==> src/rtl/aes_disp_pkg.sv <==
// Shared constants, FSM state type and page-slicing helper for the AES display pager.
package aes_disp_pkg;

  localparam int          NUM_PAGES = 6;
  localparam int          PAGE_W    = 24;
  localparam int          FRAME_W   = 144;
  localparam logic [15:0] PAD       = 16'h0000;

  typedef enum logic [1:0] {
    ST_IDLE        = 2'd0,
    ST_SHOW_LOCKED = 2'd1,
    ST_SHOW_FREE   = 2'd2
  } state_t;

  // Page p is the 24-bit field starting at frame bit 143-24p; out-of-range pages read as 0.
  function automatic logic [PAGE_W-1:0] page_slice(input logic [FRAME_W-1:0] frame,
                                                   input logic [2:0] p);
    logic [FRAME_W-1:0] sh;
    if (int'(p) >= NUM_PAGES) begin
      return '0;
    end
    sh = frame >> (PAGE_W * (NUM_PAGES - 1 - int'(p)));
    return sh[PAGE_W-1:0];
  endfunction

endpackage

==> src/rtl/key_debounce.sv <==
// Two-flop synchronizer plus stable-time debounce for an active-low push-button.
// Emits a single-cycle pulse when the debounced level falls (a press).
module key_debounce #(
  parameter int DEBOUNCE_CYCLES = 1_000_000
) (
  input  logic clk,
  input  logic rst_n,
  input  logic key_n,
  output logic pressed
);

  localparam int CW = (DEBOUNCE_CYCLES > 1) ? $clog2(DEBOUNCE_CYCLES) : 1;

  logic          key_p0;
  logic          key_p1;
  logic          key_db;
  logic [CW-1:0] cnt;
  logic          settle;

  // The synchronized level has differed from the debounced one for DEBOUNCE_CYCLES cycles.
  assign settle = (key_p1 != key_db) && (cnt == CW'(DEBOUNCE_CYCLES - 1));

  // Synchronizer stages; released (1) out of reset so no false press appears.
  always_ff @(posedge clk or negedge rst_n) begin
    if (!rst_n) begin
      key_p0 <= 1'b1;
      key_p1 <= 1'b1;
    end else begin
      key_p0 <= key_n;
      key_p1 <= key_p0;
    end
  end

  // Stability counter, debounced level and press pulse.
  always_ff @(posedge clk or negedge rst_n) begin
    if (!rst_n) begin
      cnt     <= '0;
      key_db  <= 1'b1;
      pressed <= 1'b0;
    end else begin
      pressed <= settle && key_db;
      if (key_p1 == key_db || settle) begin
        cnt <= '0;
      end else begin
        cnt <= cnt + 1'b1;
      end
      if (settle) begin
        key_db <= key_p1;
      end
    end
  end

endmodule

==> src/rtl/aes_display_pager.sv <==
// Pages a 128-bit AES block across six 24-bit hex pages for a 6-digit display.
// disp_value feeds the hex-mode 7-segment digit driver directly.
module aes_display_pager
  import aes_disp_pkg::*;
#(
  parameter int PAGE_CYCLES     = 50_000_000,
  parameter int DEBOUNCE_CYCLES = 1_000_000
) (
  input  logic         clk,
  input  logic         rst_n,
  input  logic         in_valid,
  output logic         in_ready,
  input  logic [127:0] in_data,
  input  logic         key_next_n,
  input  logic         auto_en,
  output logic [23:0]  disp_value,
  output logic [2:0]   page,
  output logic         locked
);

  localparam int TW = (PAGE_CYCLES > 1) ? $clog2(PAGE_CYCLES) : 1;

  state_t               state_q;
  state_t               state_d;
  logic [FRAME_W-1:0]   frame_q;
  logic [FRAME_W-1:0]   frame_d;
  logic [2:0]           page_d;
  logic [TW-1:0]        timer_q;
  logic                 key_pressed;
  logic                 show;
  logic                 transfer;
  logic                 expire;
  logic                 advance;
  logic                 wrap;

  key_debounce #(
    .DEBOUNCE_CYCLES(DEBOUNCE_CYCLES)
  ) u_key (
    .clk    (clk),
    .rst_n  (rst_n),
    .key_n  (key_next_n),
    .pressed(key_pressed)
  );

  assign show     = (state_q != ST_IDLE);
  assign transfer = in_valid && in_ready;
  assign expire   = show && auto_en && (timer_q == TW'(PAGE_CYCLES - 1));
  // Key and timer are OR-ed so a coincident pair still gives one advance.
  assign advance  = show && (key_pressed || expire);
  assign wrap     = (page == 3'(NUM_PAGES - 1));

  // Next frame and page: a transfer always wins over an advance.
  always_comb begin
    frame_d = frame_q;
    page_d  = page;
    if (transfer) begin
      frame_d = {in_data, PAD};
      page_d  = '0;
    end else if (advance) begin
      page_d = wrap ? 3'd0 : page + 3'd1;
    end
  end

  // Frame, page and display registers (one cycle behind the transfer edge).
  always_ff @(posedge clk or negedge rst_n) begin
    if (!rst_n) begin
      frame_q    <= '0;
      page       <= '0;
      disp_value <= '0;
    end else begin
      frame_q    <= frame_d;
      page       <= page_d;
      disp_value <= page_slice(frame_d, page_d);
    end
  end

  // Dwell timer: runs only while showing with auto_en, restarts on any page change.
  always_ff @(posedge clk or negedge rst_n) begin
    if (!rst_n) begin
      timer_q <= '0;
    end else if (!show || !auto_en || advance || transfer) begin
      timer_q <= '0;
    end else begin
      timer_q <= timer_q + 1'b1;
    end
  end

  // State register.
  always_ff @(posedge clk or negedge rst_n) begin
    if (!rst_n) begin
      state_q <= ST_IDLE;
    end else begin
      state_q <= state_d;
    end
  end

  // Next-state and handshake/lock outputs.
  always_comb begin
    state_d  = state_q;
    in_ready = 1'b1;
    locked   = 1'b0;
    unique case (state_q)
      ST_IDLE: begin
        if (transfer) state_d = ST_SHOW_LOCKED;
      end
      ST_SHOW_LOCKED: begin
        in_ready = 1'b0;
        locked   = 1'b1;
        if (advance && wrap) state_d = ST_SHOW_FREE;
      end
      ST_SHOW_FREE: begin
        if (transfer) state_d = ST_SHOW_LOCKED;
      end
      default: begin
        state_d = ST_IDLE;
      end
    endcase
  end

endmodule

==> config.mk <==
export PLATFORM = asap7
export DESIGN_NAME = aes_display_pager
export DESIGN_NICKNAME = d
export VERILOG_FILES = /design/src/rtl/aes_disp_pkg.sv /design/src/rtl/key_debounce.sv /design/src/rtl/aes_display_pager.sv
export SDC_FILE = /design/constraint.sdc
export NUM_CORES = 1
export LEC_CHECK = 0
export BUFFER_PORTS_ARGS = -buffer_cell BUFx2_ASAP7_75t_R
export CORE_MARGIN = 1
export CORE_UTILIZATION = 35
export CORNER = WC
export CTS_BUF_LIST = BUFx2_ASAP7_75t_R
export DETAILED_ROUTE_END_ITERATION = 10
export RECOVER_POWER = 100
export SLEW_MARGIN = 25
export SYNTH_ARGS = -nofsm -noshare
export SYNTH_HDL_FRONTEND = slang
export SYNTH_SLANG_ARGS = --single-unit
==> constraint.sdc <==
# times in ps, capacitances in fF
create_clock -name clk -period 830 [get_ports clk]
set_input_delay 124.5 -clock clk [delete_from_list [all_inputs] [get_ports clk]]
set_output_delay 124.5 -clock clk [all_outputs]
set_load 1 [all_outputs]
==> qor.csv, run 1 <==
metric,value,unit
grt_pass1_wl,7937,um
start_util,35.18,%
fin_skew,15.94,ps
post-cts-setup-buffer-count,0,
rr_worst_depth,12,
violations,slew limit,
cp_max_fo,43,
ant_nets,0,
post-route-util,40.79,%
dp.cells,1872,
vias_per_cell,7.280,
synth_top_area_cell,DFFASRHQNx1,
firstDrtPassIters,4,
cp-start-kind,register,
cts.sinks,223,
wirelength,5411,um
max-slew-margin-rel,-40.45,%
cp-endpoint,disp_value[3],
ir_drop,0.001133,V
synth_cell_types,43,
dp_hpwl,3939,um
drc,0,
fin_crit_sh,97.59,%
drtIter0Drc,467,
rows,88,
powerDensity,4685,nW/um^2
die_h,25.85,um
drive_gt1_share,39.90,%
grt_overflow,0,
p_leak,2273,nW
coreArea,565.8,sq um
seq_area_frac_synth,42.47,%
htree_levels,2,
cp_data_required_time,972,ps
io_buffers,161,
globalplace.congestion,0.5865,
mostFrequentLayoutCells,"BUFx2, NAND2x1, DFFASRHQNx1, TIEHIx1, OA21x2",
final_common_cell,BUFx2,
cts.hold.buffers_added,115,
path_clk_slew,38,ps
netlist_instances,1458,
wl_per_cell,2.600,um
io_pins,162,
syn-cell-area,199.1,sq um
outcome,finished with violations,
min_period,810.0,ps
worst_slew_pin_slew,449.4,ps
finalSetupViolations,0,
die_area,668.1,sq um
whs_path_depth,3,
end_kind,register,
hold_viol,0,
synth-main-ff-cell,DFFASRHQNx1,
synthTopCellsByArea,"DFFASRHQNx1, NAND2x1, OA21x2",
async_flop_share,100.0,%
grt_max_degree,76,
cts_tree,done,
rr_endpoint,disp_value[3],
clock_path_buffers,3,
ff2ff_setup_slack,20,ps
nets,2008,
syn2layout_area_growth,15.94,%
grt_usage,9.613,%
finalSetupTns,0,ps
synth_top_area_share,42.47,%
synth.avg_cell_area,0.1365,sq um
cp-startpoint,timer_q[21],
insertion_delay,155,ps
hold_path.class,in2reg,
yosys_warnings,1,
grt_pass1_vias,13570,
cap_viol_max_count,0,
crit_type,reg2reg,
max_freq,1235,MHz
die_x,25.85,um
num_vias,15150,
crit_arrival,952,ps
cts_root_buf,BUFx2,
synth_seq_cells,223,
numCtsBuffers,42,
slew_violations,106,
r2r_start,timer_q[21],
stdcell_count,2081,
diodes,0,
rsz0062_at_grt,no,
==> critical path: stages, from the launching register on <==
cell and delay, ps:
DFFASRHQNx1 113, OR4x1 84, OR3x1 55, OR5x1 82, OA21x2 50, OR3x1 67
BUFx6f 56, BUFx2 86, NAND2x1 41, AO221x1 43, OA21x2 33, AO32x1 41
AOI211x1 21
==> power breakdown <==
part	leakage [nW]	internal (mW)	total [mW]	switching [mW]
Sequential	542	0.352	0.399	0.0461
Combinational	1660	0.271	0.526	0.254
Clock	68.1	0.0634	0.156	0.0928
Total	2270	0.686	1.08	0.393
==> cells in the mapped netlist (2+ instances only) <==
cell	n
AO22x1	3
AND5x1	2
OA22x2	5
NOR3x1	2
AOI21x1	15
BUFx3	5
OR5x1	5
AND4x1	14
INVx1	59
OA21x2	164
AO221x1	24
AO32x1	17
AO21x1	94
NOR2x1	44
XNOR2x2	3
NAND2x1	232
AOI22x1	6
OR3x1	51
AND3x1	79
OR4x1	9
AND2x4	3
AO31x2	2
AND2x2	55
BUFx2	195
OA211x2	28
AOI221x1	4
AO211x2	2
OR2x2	56
OAI21x1	18
XOR2x2	6
DFFASRHQNx1	223
AOI211x1	20
OA31x2	2
AO222x2	2
==> worst min path at each step <==
stage | slack, ps | to | start
after global placement | 67 | u_key.key_p1 | u_key.key_p0
after floorplan | 67 | u_key.key_p1 | u_key.key_p0
after detailed placement | 69 | u_key.key_p1 | u_key.key_p0
after CTS | 0.4 | frame_q[28] | in_data[12]
final | 24 | frame_q[114] | in_data[98]
after global routing | 0.2 | frame_q[129] | in_data[113]
==> sequential cells by signal (all words and copies together) (netlist names) <==
name / cells
state_q: 2
page: 3
u_key.key_p0: 1
u_key.key_db: 1
disp_value: 24
u_key.key_p1: 1
u_key.pressed: 1
timer_q: 26
frame_q: 144
u_key.cnt: 20
==> metal layers <==
layer | global-route usage (%) | wire, um | share of wire [%]
M5 | 2.561 | 183 | 3.4
M6 | 0 | 0 | 0
M4 | 2.431 | 517 | 9.6
M3 | 20.01 | 2725 | 50
M2 | 21.86 | 1984 | 37
M7 | 0 | 0 | 0
==> final cells by class <==
type,count,area (sq um)
Clock inverter,7,0.4082
Tap cell,176,5.132
Fill cell,2815,335.0
Clock buffer,67,4.884
Sequential cell,223,84.53
Tie cell,223,9.754
Inverter,60,2.654
Multi-Input combinational cell,972,96.94
Timing Repair Buffer,353,26.48
==> stage by stage <==
step / total power [mW] / hold slack (ps) / cell area, sq um / setup slack (ps)
floorplan: 0.8762 / 67.23 / 208.8 / 59.79
global placement: 0.9172 / 67.26 / 215.9 / 51.76
detailed placement: 0.9195 / 69.32 / 215.9 / 46.07
CTS: 1.082 / 0.4481 / 229.7 / 40.28
global route: 1.123 / 0.1706 / 230.8 / 7.422
finish: 1.081 / 23.79 / 230.8 / 20.01
==> cells by family after synthesis <==
kind of cell              count (synthesis)  share of synthesized area, %
buffers and inverters                   262                         8.819
xor gates and xnor gates                  9                        0.7251
and+or+nand+nor                         554                         24.84
AOI/OAI and AO/OA                       409                         23.12
DFF                                     223                         42.47
other                                     1                       0.02197
Note: power is estimated with default switching activity, not from simulation.
==> inputs of run 2 (changes only) <==
--- a/config.mk
+++ b/config.mk
@@ -6,12 +6,13 @@
 export NUM_CORES = 1
 export LEC_CHECK = 0
 export BUFFER_PORTS_ARGS = -buffer_cell BUFx2_ASAP7_75t_R
-export CORE_MARGIN = 1
 export CORE_UTILIZATION = 35
 export CORNER = WC
 export CTS_BUF_LIST = BUFx2_ASAP7_75t_R
 export DETAILED_ROUTE_END_ITERATION = 10
+export PLACE_DENSITY = 0.55
 export RECOVER_POWER = 100
+export SKIP_LAST_GASP = 1
 export SLEW_MARGIN = 25
 export SYNTH_ARGS = -nofsm -noshare
 export SYNTH_HDL_FRONTEND = slang
==> run 2 against run 1 <==
The run still ends with slew limit unresolved. Register-to-register slack hardly changed. Clock-buffer cell count is 2 lower. Power is 0.57% higher. Global-route usage is 0.16 points higher. Sequential share of layout area is 0.24 points lower. Hold slack better by 2.4 ps. Flip-flop and latch count stayed put. Core utilization is 0.27 points higher. Setup slack worse by 0.89 ps. Critical path type unchanged. Critical endpoint is now disp_value[12]. Highest routed layer unchanged.
==> qor.csv, run 2 (synthesized netlist as in run 1, its figures left out) <==
metric,value,unit
outcome,finished with violations,
violations,slew limit,
comb_power_share,48.7,%
grt_overflow,0,
mostFrequentLayoutCells,"BUFx2, NAND2x1, DFFASRHQNx1, TIEHIx1, OA21x2",
path_delay_family,simple AND/OR/NAND/NOR gates,
coreArea,565.8,sq um
placed_area,216.0,sq um
cpPeakStageDelay,109,ps
powerDensity,4681,nW/um^2
fin_crit_sh,97.70,%
finalSetupTns,0,ps
seq_power_share,36.8,%
num_vias,15360,
hold_slack,26.17,ps
rows,88,
p_leak,2314,nW
grt_pass1_vias,13690,
diodes,0,
p_switching,396.3,uW
max-slew-margin-rel,-22.68,%
rsz0062_at_grt,no,
vias_per_cell,7.351,
swShare,36.45,%
cts.sinks,223,
cts_root_buf,BUFx2,
globalplace.congestion,0.5766,
largest_register_ffs,144,
top_register,frame_q,
grt_pass1_wl,8042,um
io_buffers,161,
cts_tree,done,
ir_drop,0.001123,V
crit_chain,OR5x1 -> OR3x2 -> OR3x1 -> OA21x2 -> OR3x1 -> BUFx6f -> BUFx3 -> AND2x2 -> AO21x1 -> AO32x1 -> OA21x2 -> AO21x1,
cap_viol_max_count,0,
wl_m3,2798,um
fin_skew,22.64,ps
final_common_cell,BUFx2,
dp_hpwl,4028,um
crit_type,reg2reg,
slew_violations,58,
clock_path_buffers,3,
numCtsBuffers,43,
firstDrtPassIters,4,
m4_length,440,um
p_clk_share,14.5,%
insertion_delay,163,ps
nets,2016,
totalPowerFinal,1.087,mW
p_int,688.7,uW
cp_slowest_cell,DFFASRHQNx1,
grt.busiest_layer,M2,
path_clk_slew,38,ps
crit_buf_inv,2,
cp_max_fo,42,
m4_usage,1.988,%
io_pins,162,
start_util,35.18,%
grt_max_degree,84,
htree_levels,2,
worst_slew_pin_slew,392.6,ps
wl_per_cell,2.654,um
min_period,810.9,ps
m3_usage,20.39,%
drtIter0Drc,370,
hold_viol,0,
die_h,25.85,um
die_area,668.1,sq um
drc,0,
drive_gt1_share,40.25,%
cp-start-kind,register,
grt_use_m2,22.46,%
ant_nets,0,
finalInstanceArea,232.3,sq um
syn2layout_area_growth,16.70,%
grt_usage,9.773,%
cp_data_required_time,978,ps
finalSetupViolations,0,
end_kind,register,
wirelength_m2,2099,um
die_x,25.85,um
wirelength,5544,um
max_freq,1233,MHz
top_regs,"frame_q: 144 flops, timer_q: 26 flops, disp_value: 24 flops",
crit_arrival,959,ps
hold_path.class,in2reg,
[run 2: cell count changes in the layout (fill, tap and decap cells not counted), sizes merged]
cell / previous run / this run
BUF: 420 / 425
INV: 67 / 70
[run 2: per-stage QoR]
stage,util (%),worst slack [ps],cells
after floorplan,-,59.79,1680
after global placement,38.18,37.59,1872
after detailed placement,38.18,31.96,1872
after CTS,40.56,21.20,2059
after global routing,41.06,4.948,2089
final,41.06,19.12,2089
[run 2: power by group through the flow]
| stage | clock network, mW | registers, mW | logic [mW] |
|---|---|---|---|
| finish | 0.158 | 0.401 | 0.529 |
| global route | 0.172 | 0.405 | 0.552 |
| CTS | 0.161 | 0.401 | 0.523 |
| detailed placement | 0 | 0.408 | 0.513 |
| global placement | 0 | 0.407 | 0.512 |
| floorplan | 0 | 0.397 | 0.479 |
[run 2: metal layers]
layer,vias up,share of wire [%]
M6,0,0
M4,164,7.9
M5,0,3.7
M1,5546,-
M2,8773,38
M3,874,50
M7,-,0
[run 2: worst register-to-register path, stage delays in order (launching register included)]
cell,delay (ps)
DFFASRHQNx1,109
OR5x1,95
OR3x2,83
OR3x1,62
OA21x2,49
OR3x1,67
BUFx6f,59
BUFx3,92
AND2x2,44
AO21x1,32
AO32x1,45
OA21x2,37
AO21x1,31
[run 2: area by class of cell]
type | count | area [sq um]
fill | 2927 | 333.5
multi-input combinational | 972 | 97.03
sequential | 223 | 84.53
timing repair buffer | 360 | 27.86
tie | 223 | 9.754
tap | 176 | 5.132
clock buffer | 65 | 4.739
inverter | 60 | 2.654
clock inverter | 10 | 0.5978
[run 2: worst paths after layout]
path / startpoint / slack [ps] / cells after the start / end
hold reg to reg: u_key.key_p0 / 67 / 1 / u_key.key_p1
hold / removal: in_data[2] / 26 / 3 / frame_q[18]
setup / recovery: timer_q[2] / 19 / 12 / disp_value[12]
max in group asynchronous: rst_n / 323 / 7 / timer_q[1]
setup reg to reg: timer_q[2] / 19 / 12 / disp_value[12]
min in group asynchronous: rst_n / 84 / 4 / frame_q[62]
[run 2: what timing repair did]
item	in CTS	in global routing
endpoints found under the setup margin	0	9
hold buffers	112	24
resized for setup	0	3
hold endpoints to repair	167	32
setup buffers	0	0
